`src/rtl/bus_rw_pkg.sv`:
```
// Shared types and constants for the bus read/write control stage.
package bus_rw_pkg;

  localparam int unsigned ADDR_W = 2;
  localparam int unsigned SEL_W  = 4;

  // Register addresses decoded from the host address lines
  localparam logic [ADDR_W-1:0] ADDR_PA = 2'd0;
  localparam logic [ADDR_W-1:0] ADDR_PB = 2'd1;
  localparam logic [ADDR_W-1:0] ADDR_PC = 2'd2;
  localparam logic [ADDR_W-1:0] ADDR_CW = 2'd3;

  typedef enum logic [2:0] {
    IDLE      = 3'd0,
    RD_CAP    = 3'd1,
    RD_DRV    = 3'd2,
    WR_CAP    = 3'd3,
    WR_COMMIT = 3'd4,
    ERR       = 3'd5
  } state_e;

  // Buffer direction and port-register control bundle
  typedef struct packed {
    logic int_rd_wr;
    logic rd_wr;
    logic port_oe;
    logic port_we;
  } ctrl_t;

  localparam ctrl_t CTRL_IDLE      = '{int_rd_wr: 1'b0, rd_wr: 1'b1, port_oe: 1'b0, port_we: 1'b0};
  localparam ctrl_t CTRL_RD_CAP    = '{int_rd_wr: 1'b0, rd_wr: 1'b1, port_oe: 1'b1, port_we: 1'b0};
  localparam ctrl_t CTRL_RD_DRV    = '{int_rd_wr: 1'b1, rd_wr: 1'b0, port_oe: 1'b0, port_we: 1'b0};
  localparam ctrl_t CTRL_WR_CAP    = '{int_rd_wr: 1'b1, rd_wr: 1'b1, port_oe: 1'b0, port_we: 1'b0};
  localparam ctrl_t CTRL_WR_COMMIT = '{int_rd_wr: 1'b1, rd_wr: 1'b0, port_oe: 1'b0, port_we: 1'b1};
  localparam ctrl_t CTRL_ERR       = '{int_rd_wr: 1'b0, rd_wr: 1'b1, port_oe: 1'b0, port_we: 1'b0};

  // One-hot register select from a binary address
  function automatic logic [SEL_W-1:0] addr_to_sel(input logic [ADDR_W-1:0] a);
    return SEL_W'(1) << a;
  endfunction

endpackage

```
`src/rtl/sync2.sv`:
```
// Two-flop synchronizer with a configurable reset value.
module sync2 #(
  parameter int unsigned     WIDTH   = 1,
  parameter logic [WIDTH-1:0] RST_VAL = '0
) (
  input  logic             clk,
  input  logic             rst,
  input  logic [WIDTH-1:0] d,
  output logic [WIDTH-1:0] q
);

  logic [WIDTH-1:0] meta;

  // Metastability stage followed by the output stage
  always_ff @(posedge clk or negedge rst) begin
    if (!rst) begin
      meta <= RST_VAL;
      q    <= RST_VAL;
    end else begin
      meta <= d;
      q    <= meta;
    end
  end

endmodule

```
`src/rtl/bus_rw_control.sv`:
```
// Read/write control stage in front of the data-bus buffer.
// Optional build macro RW_SYNC_EN: adds 2-flop synchronizers on the host
// inputs for asynchronous hosts (two extra cycles of input latency).
module bus_rw_control
  import bus_rw_pkg::*;
#(
  parameter int unsigned HOLD_CYCLES = 2
) (
  input  logic              clk,
  input  logic              rst,
  input  logic              cs_n,
  input  logic              rd_n,
  input  logic              wr_n,
  input  logic [ADDR_W-1:0] addr,
  output logic              int_rd_wr,
  output logic              rd_wr,
  output logic [SEL_W-1:0]  port_sel,
  output logic              port_oe,
  output logic              port_we,
  output logic              busy,
  output logic              err
);

  localparam int unsigned      CNT_W    = $clog2(HOLD_CYCLES + 1);
  localparam logic [CNT_W-1:0] CNT_LOAD = CNT_W'(HOLD_CYCLES - 1);

  logic              cs_s, rd_s, wr_s;
  logic [ADDR_W-1:0] addr_s;

`ifdef RW_SYNC_EN
  sync2 #(.WIDTH(3), .RST_VAL(3'b111)) u_sync_strb (
    .clk (clk),
    .rst (rst),
    .d   ({cs_n, rd_n, wr_n}),
    .q   ({cs_s, rd_s, wr_s})
  );

  sync2 #(.WIDTH(ADDR_W), .RST_VAL('0)) u_sync_addr (
    .clk (clk),
    .rst (rst),
    .d   (addr),
    .q   (addr_s)
  );
`else
  assign cs_s   = cs_n;
  assign rd_s   = rd_n;
  assign wr_s   = wr_n;
  assign addr_s = addr;
`endif

  logic              cs_q, rd_q, wr_q;
  logic              rd_prev, wr_prev;
  logic [ADDR_W-1:0] addr_q;

  // Edge-detect register: current sample plus previous strobe levels
  always_ff @(posedge clk or negedge rst) begin
    if (!rst) begin
      cs_q    <= 1'b1;
      rd_q    <= 1'b1;
      wr_q    <= 1'b1;
      rd_prev <= 1'b1;
      wr_prev <= 1'b1;
      addr_q  <= '0;
    end else begin
      cs_q    <= cs_s;
      rd_q    <= rd_s;
      wr_q    <= wr_s;
      rd_prev <= rd_q;
      wr_prev <= wr_q;
      addr_q  <= addr_s;
    end
  end

  // A transfer only starts on a fresh high-to-low strobe edge while selected
  logic rd_start, wr_start;
  assign rd_start = ~cs_q & ~rd_q & rd_prev;
  assign wr_start = ~cs_q & ~wr_q & wr_prev;

  state_e           state_q, state_d;
  logic [CNT_W-1:0] cnt_q, cnt_d;
  logic [SEL_W-1:0] sel_d;
  ctrl_t            ctrl_d;

  // Next-state, hold counter, port select and next-output decode
  always_comb begin
    state_d = state_q;
    cnt_d   = cnt_q;
    sel_d   = port_sel;
    ctrl_d  = CTRL_IDLE;

    case (state_q)
      IDLE: begin
        if (rd_start && wr_start) state_d = ERR;
        else if (rd_start)        state_d = RD_CAP;
        else if (wr_start)        state_d = WR_CAP;
      end
      RD_CAP: begin
        state_d = RD_DRV;
        cnt_d   = CNT_LOAD;
      end
      RD_DRV: begin
        if (cnt_q != '0) cnt_d = cnt_q - CNT_W'(1);
        if (cs_q || ((cnt_q == '0) && rd_q)) state_d = IDLE;
      end
      WR_CAP: begin
        if (cs_q)      state_d = IDLE;
        else if (wr_q) state_d = WR_COMMIT;
      end
      WR_COMMIT: state_d = IDLE;
      ERR: begin
        if (rd_q && wr_q) state_d = IDLE;
      end
      default: state_d = IDLE;
    endcase

    if (state_d == IDLE)                          sel_d = '0;
    else if (state_q == IDLE)                     sel_d = addr_to_sel(addr_q);

    case (state_d)
      RD_CAP:    ctrl_d = CTRL_RD_CAP;
      RD_DRV:    ctrl_d = CTRL_RD_DRV;
      WR_CAP:    ctrl_d = CTRL_WR_CAP;
      WR_COMMIT: ctrl_d = CTRL_WR_COMMIT;
      ERR:       ctrl_d = CTRL_ERR;
      default:   ctrl_d = CTRL_IDLE;
    endcase
  end

  // State, counter and registered outputs
  always_ff @(posedge clk or negedge rst) begin
    if (!rst) begin
      state_q   <= IDLE;
      cnt_q     <= '0;
      port_sel  <= '0;
      int_rd_wr <= CTRL_IDLE.int_rd_wr;
      rd_wr     <= CTRL_IDLE.rd_wr;
      port_oe   <= CTRL_IDLE.port_oe;
      port_we   <= CTRL_IDLE.port_we;
      busy      <= 1'b0;
      err       <= 1'b0;
    end else begin
      state_q   <= state_d;
      cnt_q     <= cnt_d;
      port_sel  <= sel_d;
      int_rd_wr <= ctrl_d.int_rd_wr;
      rd_wr     <= ctrl_d.rd_wr;
      port_oe   <= ctrl_d.port_oe;
      port_we   <= ctrl_d.port_we;
      busy      <= (state_d != IDLE);
      err       <= (state_d == ERR);
    end
  end

endmodule

```
`config.mk`:
```
export PLATFORM = asap7
export DESIGN_NAME = bus_rw_control
export DESIGN_NICKNAME = d
export VERILOG_FILES = /design/src/rtl/bus_rw_pkg.sv /design/src/rtl/sync2.sv /design/src/rtl/bus_rw_control.sv
export SDC_FILE = /design/constraint.sdc
export NUM_CORES = 1
export LEC_CHECK = 0
export ABC_AREA = 1
export BUFFER_PORTS_ARGS = -buffer_cell BUFx2_ASAP7_75t_R
export CAP_MARGIN = 30
export CORE_MARGIN = 1.2
export CORE_UTILIZATION = 60
export CORNER = TC
export DETAILED_ROUTE_END_ITERATION = 10
export PLACE_DENSITY = 0.95
export REMOVE_ABC_BUFFERS = 1
export SETUP_SLACK_MARGIN = 5.0
export SLEW_MARGIN = 10
export SYNTH_ARGS = -nofsm -noshare
export SYNTH_HDL_FRONTEND = slang
export SYNTH_SLANG_ARGS = --single-unit
```
`constraint.sdc`:
```
# times in ps, capacitances in fF
create_clock -name clk -period 350 [get_ports clk]
set_input_delay 17.5 -clock clk [delete_from_list [all_inputs] [get_ports clk]]
set_output_delay 17.5 -clock clk [all_outputs]
set_load 1 [all_outputs]
```
# After elaboration in Yosys (flattened, before gate mapping)
# Index checks and enable logic that the tools add are counted.
# totals
regBits	22
elab_cells	59
output_inout_bits	10
inputBits	7
# op_classes
eq_ne	10
n_bitwise	7
n_mux	13
reduce_logical	12
add_sub_neg	1
n_shift	1
# op_table
operator	n
3-bit two-way mux	7
4-bit case mux with 4 select lines	1
3-bit case mux with 5 select lines	1
3-bit by 2-bit == test with 1-bit output, second input constant	4
3-bit == test, second input constant	3
4-bit two-way mux	2
3-bit by 1-bit == test with 1-bit output, second input constant	2
3-bit zero test	2
2-bit nonzero test	3
1-bit AND	4
2-bit case mux with 2 select lines	1
1-bit by 2-bit << shifter with 4-bit output, first input constant	1
1-bit logical AND	3
1-bit NOT	3
3-bit nonzero test	1
2-bit zero test	1
2-bit two-way mux	1
2-bit inequality test, second input constant	1
2-bit AND reduction	1
2-bit by 1-bit subtractor with 2-bit output, second input constant	1
1-bit logical OR	1

# Logic depth before layout (Yosys ltp)
# Gate-level depths: netlist (run 1).
# depth
ltp_word	9
mapped_depth	9
depth_no_buf	9

# Worst setup path before layout (run 1)
# OpenSTA, ideal clock, no wires.
# synth_timing
path_type	register -> register
start	reg wr_q
end	reg port_oe
period_less_slack_ps	244.1
stages_incl_launch_ff	8
path_slack_ps	105.9
setup_ps	19.0
arrival_ps	225.1
required_time_ps	331.0
cell_sequence	DFFASRHQNx1 > NAND2x1 > NOR2x1 > NAND2x1 > OR2x2 > AND2x4 > INVx3 > NOR2x2
# synth_rtl
item	line_no	rtl
start, declared	bus_rw_control.sv:51	logic cs_q, rd_q, wr_q;
start signal, assigned	bus_rw_control.sv:67	wr_q <= wr_s;
end signal, assigned	bus_rw_control.sv:137	port_oe <= CTRL_IDLE.port_oe;
end signal, assigned	bus_rw_control.sv:147	port_oe <= ctrl_d.port_oe;
end, declared	bus_rw_control.sv:18	output logic port_oe,

==> summary.md, run 1 <==
| Metric | Value |
|---|---|
| Status | finished clean |
| Total clock buffers created by CTS | 3 |
| Layout Nets | between 150 and 200 |
| WP data arrival | 296 ps |
| RSZ-0062 raised after global routing | no |
| Post-synth top cells | 22 x DFFASRHQNx1, 17 x INVx1, 7 x AOI21x1 |
| Clock power share | 0.178 |
| Total setup buffers inserted after CTS | 0 |
| Gp weighted congestion | 0.491 |
| Cell with the most instances after synthesis | DFFASRHQNx1 |
| Flops & latches, synth | 22 |
| Final Hold Fails | 0 |
| Crit-path leading delay family | simple AND/OR/NAND/NOR gates |
| CP Capture Type | flip-flop |
| Area contributors post-synth | DFFASRHQNx1 53%, AOI21x1 5.1%, INVx1 4.7%, NAND2x2 3.7%, NOR2x2 3.7% |
| Final period util | 0.755 |
| # rows | 18 |
| Vias post-DR | 971 |
| Largest net degree at the start of global routing | 17 |
| Avg Synthesized Cell Area | 0.159 um2 |
| CP max stage cell | DFFASRHQNx1 |
| Setup-failing EPs final | 0 |
| Combinational Power Share | 0.420 |
| Fill cells | 102 |
| Area share of the largest cell type after synthesis | 0.526 |
| CTS root buf | BUFx2 |
| Psw | 0.0000840 W |
| Leakage | 12.9 nW |
| Core Region | 24.7 um2 |
| Worst skew pair latency | 47 ps |
| Worst ir drop on vdd | 5.40 mV |
| First-pass GRT wire length | 445 um |
| Post_cts resized | 0 |
| CTS tree | built |
| Fin Setup TNS | 0 ps |
| Synth area leader | DFFASRHQNx1 |
| Cell area power density | roughly 11,000 nW/um2 |
| Sw frac | 0.376 |
| Sequential share of power | 0.402 |
| # hold bufs at CTS | 19 |
| Post-synth ARST share | 1.00 |
| Shortest period the worst path allows | 264 ps |
| Placed Cells | 171 |
| Initial Utilization | 0.643 |
| Remaining antenna violation count | 0 |
| Routed len/inst | between 1 and 1.5 um |
| Pre-antenna DRT Iters | 4 |
| # IOs | 17 |
| Vias per cell | 5.01 |
| Hold Crit Class | input port to asynchronous set/reset pin |
| Tot GR Track Use | 0.0605 |
| DRC | 0 |
| Worst-margin pin slew | 69.9 ps |
| Setup CP Type | flip-flop to flip-flop |
| Synth-to-layout area growth | 28.4% |
| Maximum clock frequency | 3780 MHz |
| Reg clk slew, reported paths | 36 ps |
| Die Height | between 7 and 8 um |
| Power, Total | 0.000223 W |
| Clock Skew | 4.10 ps |
| Post-synthesis cell area | 15.9 um2 |
| Design Area, Final | 20.4 um2 |
| Vias in the first global route | 1,005 |
| Gate Count Post-Synth | 100 |
| I/O Buffers | 16 |
| Internal power | 0.000139 W |
| Synthesis Warnings | 1 |
| Finished Layout Cells | 194 |
| Placed cell area | about 19 um2 |
| CP startpoint kind | flip-flop |
| Max Buffers Root-to-Sink | 2 |
| # diodes | 0 |
| Final Slew Violations | 0 |
| Critical Path Max Stage Delay | 84 ps |
| Chip Width | around 7.5 um |
| Sequential-to-total area share from yosys stat | 0.526 |
| Detailed Route WL | ~250 um |
| Drt initial violations | 25 |
| Max-cap viol count | 0 |
| Sequence of cells on the critical path | NAND2x1 > NOR2x1 > NAND2x1 > OR2x2 > AND2x4 > INVx3 > NOR2x2 |
| H-tree depth | 1 |
| Most common flop cell mapped by yosys | DFFASRHQNx1 |
| Crit path max fanout | 6 |
| Share of cells above drive strength 1 | 0.399 |
| Crit-path most repeated cell | NAND2x1 |
| Die area | between 50 and 60 um2 |
| Clock sinks | 22 |
| Congestion Overflow GR | 0 |
| Critical Path RT | 381 ps |
| Worst rel slew slack | 0.781 |
| Detail Placement HPWL | 176 um |
| Synth cell types | 24 |
| Crit path buf inv count | 1 |
==> worst paths after layout <==
| check | from | end | slack (ps) | cells past startpoint |
|---|---|---|---|---|
| max | wr_q | port_oe | 86 | 7 |
| min | rst | rd_wr | 12 | 4 |
| min in group clk | addr[0] | addr_q[0] | 16 | 4 |
| min reg2reg | cnt_q[1] | cnt_q[1] | 56 | 1 |
| max reg2reg | wr_q | port_oe | 86 | 7 |
| max in group asynchronous | rst | port_sel[3] | 268 | 5 |
==> cells in the final DEF, fill, tap and decap left out, drive strengths merged <==
| cell type | n |
|---|---|
| INV | 23 |
| NAND3 | 3 |
| OR4 | 1 |
| OAI21 | 1 |
| OR2 | 1 |
| AO21 | 6 |
| AND3 | 3 |
| NOR2 | 10 |
| OA21 | 5 |
| DFFASRHQN | 22 |
| NAND2 | 10 |
| AND2 | 3 |
| BUF | 39 |
| NOR3 | 2 |
| TIEHI | 22 |
| AOI21 | 7 |
==> worst min-delay path, stage by stage <==
cell and delay [ps]:
BUFx2 13, BUFx2 15, BUFx2 15, BUFx2 28
==> kinds of logic (layout without fill, tap and decap cells) <==
family,after synthesis,in the layout,synth area share
AO/OA/AOI/OAI,19,19,0.124
buffers and inverters,25,62,0.0974
flip-flops,22,22,0.526
other,1,22,0.00276
AND/OR/NAND/NOR,33,33,0.250
==> power groups by stage <==
stage	Combinational, W	Clock [W]	Sequential (W)
final	0.0000937	0.0000398	0.0000897
after global routing	0.0000996	0.0000426	0.0000906
after CTS	0.0000939	0.0000401	0.0000896
after detailed placement	0.0000901	0	0.0000918
after global placement	0.0000882	0	0.0000914
after floorplan	0.0000714	0	0.0000902
==> registers in the layout (all words and copies together) (netlist names), 2 cells and up <==
register and cells:
addr_q 2, cnt_q 2, port_sel 4, state_q 3
==> layer usage <==
metal,vias up,track usage,wire length (um)
M2,501,0.118,73
M5,0,0.0155,6
M7,-,0,0
M4,10,0.0237,31
M1,396,-,-
M6,0,0,0
M3,64,0.136,138
==> stage by stage <==
step / hold WS [ps] / worst slack (ps) / util
floorplan: -9.17 / 106 / -
global placement: 22.9 / 101 / 0.754
detailed placement: 23.0 / 97.1 / 0.754
CTS: 11.7 / 87.2 / 0.826
global route: 10.7 / 78.1 / 0.826
finish: 12.3 / 85.7 / 0.826
==> layout make-up <==
cell class                 instances  area (um2)  area share
inverter                          23        1.14      0.0558
tie                               22       0.962      0.0472
timing repair buffer              35        2.55       0.125
clock buffer                       4       0.394      0.0193
tap                               36        1.05      0.0515
sequential                        22        8.34       0.409
multi-input combinational         52        5.93       0.291
No activity file was read; power rests on OpenSTA's default activity.
==> inputs of run 2 (changes only) <==
--- a/config.mk
+++ b/config.mk
@@ -9,10 +9,10 @@
 export BUFFER_PORTS_ARGS = -buffer_cell BUFx2_ASAP7_75t_R
 export CAP_MARGIN = 30
 export CORE_MARGIN = 1.2
-export CORE_UTILIZATION = 60
+export CORE_UTILIZATION = 56
 export CORNER = TC
 export DETAILED_ROUTE_END_ITERATION = 10
-export PLACE_DENSITY = 0.95
+export PLACE_DENSITY = 0.9
 export REMOVE_ABC_BUFFERS = 1
 export SETUP_SLACK_MARGIN = 5.0
 export SLEW_MARGIN = 10
==> constraint.sdc (replaced) <==
# times in ps, capacitances in fF
create_clock -name clk -period 270 [get_ports clk]
set_input_delay 13.5 -clock clk [delete_from_list [all_inputs] [get_ports clk]]
set_output_delay 13.5 -clock clk [all_outputs]
set_load 1 [all_outputs]
==> run 2 against run 1 <==
  * Non-clock buffer count grew 1
  * Wire length shrank 8.8%
  * Clock skew grew 0.19 ps
  * Combinational power grew 29%
  * Via count shrank 0.82%
  * Register-to-register slack lost 66 ps
  * Sequential share of layout area grew 0.059 points
  * Utilization shrank 6.9 points
  * Critical path depth is the same
==> summary.md, run 2 (synthesis gave the netlist of run 1 again) <==
| Metric | Value |
|---|---|
| Status | finished clean (unchanged) |
| Detailed Route WL | 228 um (was 250 um) |
| Max-cap viol count | 0 (unchanged) |
| Sw frac | 0.388 (was 0.376) |
| Clock sinks | 22 (unchanged) |
| # rows | 19 (was 18) |
| Combinational Power Share | 0.439 (was 0.420) |
| Pre-CTS setup slack | 15.3 ps (was 97.1 ps) |
| Sequential share of power | 0.421 (was 0.402) |
| Sequence of cells on the critical path | INVx2 > NAND3x1 > NOR2x2 > NOR2x2 > NAND2x2 > NOR2x2 > AOI21x1 (was NAND2x1 > NOR2x1 > NAND2x1 > OR2x2 > AND2x4 > INVx3 > NOR2x2) |
| Crit path max fanout | 5 (was 6) |
| # IOs | 17 (unchanged) |
| Critical Path RT | 302 ps (was 381 ps) |
| Crit-path leading delay family | simple AND/OR/NAND/NOR gates (unchanged) |
| Worst reg-to-reg setup slack | 20 ps (was 86 ps) |
| Largest registers | port_sel x4, state_q x3 (unchanged) |
| Clock power share | 0.139 (was 0.178) |
| Setup ws final | 20.0 ps (was 85.7 ps) |
| Die area | 59.6 um2 (was 56.9 um2) |
| Vias per cell | 4.91 (was 5.01) |
| Worst rel slew slack | 0.780 (was 0.781) |
| Synth-to-layout area growth | 28.2% (was 28.4%) |
| Fill cells | 138 (was 102) |
| CP max stage cell | DFFASRHQNx1 (unchanged) |
| Routed len/inst | 1.16 um (was 1.29 um) |
| Reg with most FFs | port_sel (unchanged) |
| Setup CP Type | flip-flop to flip-flop (unchanged) |
| Core Region | 26.9 um2 (was 24.7 um2) |
| CTS tree | built (unchanged) |
| Die Height | 7.72 um (was 7.54 um) |
| DRC | 0 (unchanged) |
| First-pass GRT wire length | 423 um (was 445 um) |
| Final period util | 0.926 (was 0.755) |
| Leakage | 12.7 nW (was 12.9 nW) |
| Drt initial violations | 32 (was 25) |
| Critical Path Max Stage Delay | 89 ps (was 84 ps) |
| Max Buffers Root-to-Sink | 2 (unchanged) |
| Cell area power density | 13,500 nW/um2 (was 11,000 nW/um2) |
| Share of cells above drive strength 1 | 0.399 (unchanged) |
| Setup-failing EPs final | 0 (unchanged) |
| Reg clk slew, reported paths | 35 ps (was 36 ps) |
| H-tree depth | 1 (unchanged) |
| CTS root buf | BUFx2 (unchanged) |
| Worst ir drop on vdd | 8.25 mV (was 5.40 mV) |
| R2r endpoint | port_sel[2] (was port_oe) |
| CP startpoint kind | flip-flop (unchanged) |
| Max reg flops | 4 (unchanged) |
| Psw | 0.000107 W (was 0.0000840 W) |
| R2R cell count | 7 (unchanged) |
| I/O Buffers | 16 (unchanged) |
| Worst-margin pin slew | 70.5 ps (was 69.9 ps) |
| Clock Skew | 4.29 ps (was 4.10 ps) |
| Maximum clock frequency | 4000 MHz (was 3780 MHz) |
| Commonest non-fill, non-tap cell in the layout | BUFx2 (unchanged) |
| WP data arrival | 281 ps (was 296 ps) |
| Most frequent cells in the layout | 38 x BUFx2, 22 x DFFASRHQNx1, 22 x TIEHIx1 (unchanged) |
| Congestion Overflow GR | 0 (unchanged) |
| Shortest period the worst path allows | 250 ps (was 264 ps) |
| Final Slew Violations | 0 (unchanged) |
| Layout Nets | 167 (was 166) |
| Vias post-DR | 963 (was 971) |
| Worst skew pair latency | 47 ps (about the same) |
| Crit path buf inv count | 1 (unchanged) |
| # diodes | 0 (unchanged) |
| Total clock buffers created by CTS | 3 (unchanged) |
| CP Capture Type | flip-flop (unchanged) |
| Worst R2R Start | state_q[1] (was wr_q) |
| Chip Width | 7.72 um (was 7.54 um) |
| Remaining antenna violation count | 0 (unchanged) |
| Gp weighted congestion | 0.455 (was 0.491) |
| Crit-path most repeated cell | NOR2x2 (was NAND2x1) |
| Fin Setup TNS | 0 ps (unchanged) |
| Detail Placement HPWL | 174 um (was 176 um) |
| Hold Crit Class | input port to asynchronous set/reset pin (unchanged) |
| Initial Utilization | 0.590 (was 0.643) |
| RSZ-0062 raised after global routing | no (unchanged) |
| Final Hold Fails | 0 (unchanged) |
| Tot GR Track Use | 0.0546 (was 0.0605) |
| Vias in the first global route | 1,017 (was 1,005) |
| Internal power | 0.000169 W (was 0.000139 W) |
| Pre-antenna DRT Iters | 2 (was 4) |
| Largest net degree at the start of global routing | 17 (unchanged) |
| Post_cts resized | 0 (unchanged) |
[run 2: cell types whose count changed in the layout (fill, tap and decap cells not counted)]
| cell | delta |
|---|---|
| BUFx3 | +1 |
| BUFx8 | -1 |
[run 2: layer usage]
layer	wire length, um	up-vias	track usage
M4	26	10	0.0217
M2	71	509	0.108
M7	0	-	0
M6	0	0	0
M1	-	397	-
M3	123	47	0.120
M5	7	0	0.0158
[run 2: repair_timing]
| item | in CTS | in global routing |
|---|---|---|
| endpoints found under the hold margin | 27 | 0 |
| hold buffers | 19 | 0 |
| setup buffers | 0 | 1 |
| setup endpoints to repair | 0 | 1 |
[run 2: worst reg2reg max path, stage delays in order, from the launching register on]
cell,delay (ps)
DFFASRHQNx1,89
INVx2,30
NAND3x1,19
NOR2x2,19
NOR2x2,15
NAND2x2,21
NOR2x2,24
AOI21x1,18
[run 2: worst max-delay path by stage]
stage / startpoint / to / slack [ps] / depth (start not counted)
final: state_q[1] / port_sel[2] / 20 / 7
after global routing: state_q[1] / port_sel[3] / 10 / 7
after CTS: wr_q / port_oe / 9 / 7
after detailed placement: wr_q / port_oe / 15 / 7
after global placement: wr_q / port_oe / 21 / 7
after floorplan: wr_q / port_oe / 26 / 7
[run 2: power by group through the flow]
stage | Clock [W] | Combinational [W] | Sequential [W]
6_report | 0.0000383 | 0.000121 | 0.000116
3_5_place_dp | 0 | 0.000117 | 0.000119
5_1_grt | 0.0000416 | 0.000128 | 0.000118
4_1_cts | 0.0000388 | 0.000121 | 0.000117
3_3_place_gp | 0 | 0.000114 | 0.000119
2_1_floorplan | 0 | 0.0000926 | 0.000117
[run 2: final cells by class]
type / count / area, um2 / area share
inverter: 23 / 1.14 / 0.0559
sequential: 22 / 8.34 / 0.410
tie: 22 / 0.962 / 0.0473
multi-input combinational: 52 / 5.93 / 0.292
tap: 38 / 1.11 / 0.0545
timing repair buffer: 36 / 2.64 / 0.130
clock buffer: 3 / 0.219 / 0.0108
[run 2: through the flow]
step	instances	power, W	cell area, um2	utilization	hold slack, ps
after floorplan	119	0.000209	16.4	-	-13.2
after global placement	173	0.000233	18.6	0.694	18.9
after detailed placement	173	0.000236	18.6	0.694	19.0
after CTS	195	0.000276	20.3	0.754	8.25
after global routing	196	0.000287	20.3	0.757	7.04
final	196	0.000275	20.3	0.757	8.06
==> inputs of run 3 (changes only) <==
--- a/config.mk
+++ b/config.mk
@@ -12,6 +12,7 @@
 export CORE_UTILIZATION = 56
 export CORNER = TC
 export DETAILED_ROUTE_END_ITERATION = 10
+export GPL_TIMING_DRIVEN = 0
 export PLACE_DENSITY = 0.9
 export REMOVE_ABC_BUFFERS = 1
 export SETUP_SLACK_MARGIN = 5.0
==> run 3 against run 2 <==
  * Power up 5.4%
  * Clock skew down 0.44 ps
  * Critical path depth unchanged
  * Largest cell class unchanged
==> summary.md, run 3 (synthesis gave the netlist of run 1 again) <==
| Metric | Value |
|---|---|
| Status | finished clean (unchanged) |
| CP max stage cell | DFFASRHQNx1 (unchanged) |
| Final Slew Violations | 0 (unchanged) |
| Worst R2R Start | wr_q (was state_q[1]) |
| Crit path max fanout | 6 (was 5) |
| Worst skew pair latency | 48 ps (was 47 ps) |
| Clock sinks | 22 (unchanged) |
| Worst path depth | 7 (unchanged) |
| Chip Width | 7.72 um (unchanged) |
| Commonest non-fill, non-tap cell in the layout | BUFx2 (unchanged) |
| Maximum clock frequency | 3880 MHz (was 4000 MHz) |
| R2r endpoint | port_oe (was port_sel[2]) |
| Post_cts resized | 0 (unchanged) |
| DRT M2 WL | 85 um (was 71 um) |
| Layout Nets | 167 (unchanged) |
| Pre-antenna DRT Iters | 4 (was 2) |
| DRC | 0 (unchanged) |
| Max reg flops | 4 (unchanged) |
| Shortest period the worst path allows | 258 ps (was 250 ps) |
| Crit-path most repeated cell | NAND2x1 (was NOR2x2) |
| I/O Buffers | 16 (unchanged) |
| R2R cell count | 7 (unchanged) |
| M4 routed WL | 24 um (was 26 um) |
| Reg with most FFs | port_sel (unchanged) |
| Pre-CTS setup slack | 13.4 ps (was 15.3 ps) |
| Clock Skew | 3.85 ps (was 4.29 ps) |
| Crit path buf inv count | 1 (unchanged) |
| Design Area, Final | 20.5 um2 (was 20.3 um2) |
| Psw | 0.000109 W (was 0.000107 W) |
| First-pass GRT wire length | 419 um (was 423 um) |
| Worst rel slew slack | 0.771 (was 0.780) |
| Drt initial violations | 28 (was 32) |
| Worst reg-to-reg setup slack | 12 ps (was 20 ps) |
| Die area | 59.6 um2 (unchanged) |
| # rows | 19 (unchanged) |
| CTS root buf | BUFx2 (unchanged) |
| Core Region | 26.9 um2 (unchanged) |
| WL M3 | 136 um (was 123 um) |
| Hold Crit Class | input port to asynchronous set/reset pin (unchanged) |
| # IOs | 17 (unchanged) |
| Max-cap viol count | 0 (unchanged) |
| # diodes | 0 (unchanged) |
| CP Capture Type | flip-flop (unchanged) |
| Setup CP Type | flip-flop to flip-flop (unchanged) |
| Sequential share of power | 0.400 (was 0.421) |
| CTS tree | built (unchanged) |
| Max Buffers Root-to-Sink | 2 (unchanged) |
| Fin Setup TNS | 0 ps (unchanged) |
| Leakage | 13.0 nW (was 12.7 nW) |
| Share of cells above drive strength 1 | 0.403 (was 0.399) |
| DR top layer | M5 (unchanged) |
| Vias in the first global route | 994 (was 1,017) |
| Setup ws final | 12.0 ps (was 20.0 ps) |
| Worst ir drop on vdd | 9.08 mV (was 8.25 mV) |
| Final Hold Fails | 0 (unchanged) |
| Multi-input gate area | 5.93 um2 (unchanged) |
| Setup-failing EPs final | 0 (unchanged) |
| Fill cells | 123 (was 138) |
| Sequential Area | 8.34 um2 (unchanged) |
| Tot GR Track Use | 0.0558 (was 0.0546) |
| Worst-margin pin slew | 73.3 ps (was 70.5 ps) |
| Initial Utilization | 0.590 (unchanged) |
| Sw frac | 0.377 (was 0.388) |
| Detailed Route WL | 252 um (was 228 um) |
| Reg clk slew, reported paths | 36 ps (was 35 ps) |
| Largest net degree at the start of global routing | 17 (unchanged) |
| H-tree depth | 1 (unchanged) |
| WP data arrival | 291 ps (was 281 ps) |
| Vias post-DR | 986 (was 963) |
| Largest registers | port_sel x4, state_q x3 (unchanged) |
| Routed len/inst | 1.28 um (was 1.16 um) |
| Die Height | 7.72 um (unchanged) |
| RSZ-0062 raised after global routing | no (unchanged) |
| Critical Path Max Stage Delay | 83 ps (was 89 ps) |
| Placed cell area | 18.6 um2 (unchanged) |
| CP startpoint kind | flip-flop (unchanged) |
| Clock power share | 0.180 (was 0.139) |
| Congestion Overflow GR | 0 (unchanged) |
| Vias per cell | 5.01 (was 4.91) |
| Internal power | 0.000181 W (was 0.000169 W) |
| Remaining antenna violation count | 0 (unchanged) |
| Synth-to-layout area growth | 29.3% (was 28.2%) |
| Sequence of cells on the critical path | NAND2x1 > NOR2x1 > NAND2x1 > OR2x2 > AND2x4 > INVx3 > NOR2x2 (was INVx2 > NAND3x1 > NOR2x2 > NOR2x2 > NAND2x2 > NOR2x2 > AOI21x1) |
| Total clock buffers created by CTS | 3 (unchanged) |
| Combinational Power Share | 0.419 (was 0.439) |
| Power, Total | 0.000290 W (was 0.000275 W) |
| Detail Placement HPWL | 174 um (about the same) |
| Gp weighted congestion | 0.461 (was 0.455) |
| Fin Hold WS | 8.92 ps (was 8.06 ps) |
| Most frequent cells in the layout | 38 x BUFx2, 22 x DFFASRHQNx1, 22 x TIEHIx1 (unchanged) |
| Crit-path leading delay family | simple AND/OR/NAND/NOR gates (unchanged) |
| Cell area power density | 14,200 nW/um2 (was 13,500 nW/um2) |
| Final period util | 0.956 (was 0.926) |
| Critical Path RT | 303 ps (was 302 ps) |
## run 3: area by class of cell
cell class | count | share of cell area
tie cells | 22 | 0.0469
flip-flops and latches | 22 | 0.407
clock buffers | 4 | 0.0192
inverters | 23 | 0.0554
well taps | 38 | 0.0540
multi-input cells | 52 | 0.289
repair buffers | 36 | 0.129
## run 3: how the worst max path moves through the flow
stage	from	endpoint	slack, ps
6_report	wr_q	port_oe	12
5_1_grt	wr_q	port_oe	4
4_1_cts	wr_q	port_oe	8
3_5_place_dp	wr_q	port_oe	13
3_3_place_gp	wr_q	port_oe	18
2_1_floorplan	wr_q	port_oe	26
## run 3: repair_timing
action | in CTS | in global routing
endpoints found under the hold margin | 27 | 0
setup buffers | 0 | 1
endpoints found under the setup margin | 0 | 1
hold buffers | 19 | 0
## run 3: metrics by stage
stage / std cells / util
floorplan: 119 / -
global placement: 173 / 0.694
detailed placement: 173 / 0.694
CTS: 196 / 0.760
global route: 197 / 0.763
finish: 197 / 0.763
## run 3: power groups by stage
stage,clock [W],sequential (W),combinational (W)
2_1_floorplan,0,0.000117,0.0000926
3_3_place_gp,0,0.000119,0.000114
3_5_place_dp,0,0.000119,0.000116
4_1_cts,0.0000526,0.000116,0.000121
5_1_grt,0.0000551,0.000118,0.000129
6_report,0.0000523,0.000116,0.000122
## run 3: worst register-to-register path, stage by stage, from the launching register on
cell and delay (ps):
DFFASRHQNx1 83, NAND2x1 35, NOR2x1 30, NAND2x1 19, OR2x2 25, AND2x4 29, INVx3 12, NOR2x2 10
## run 3: per-layer routing
metal  GRT usage  vias up
M1             -      398
M2         0.103      528
M3         0.127       49
M4        0.0231       11
M5        0.0172        0
M6             0        0
M7             0        -
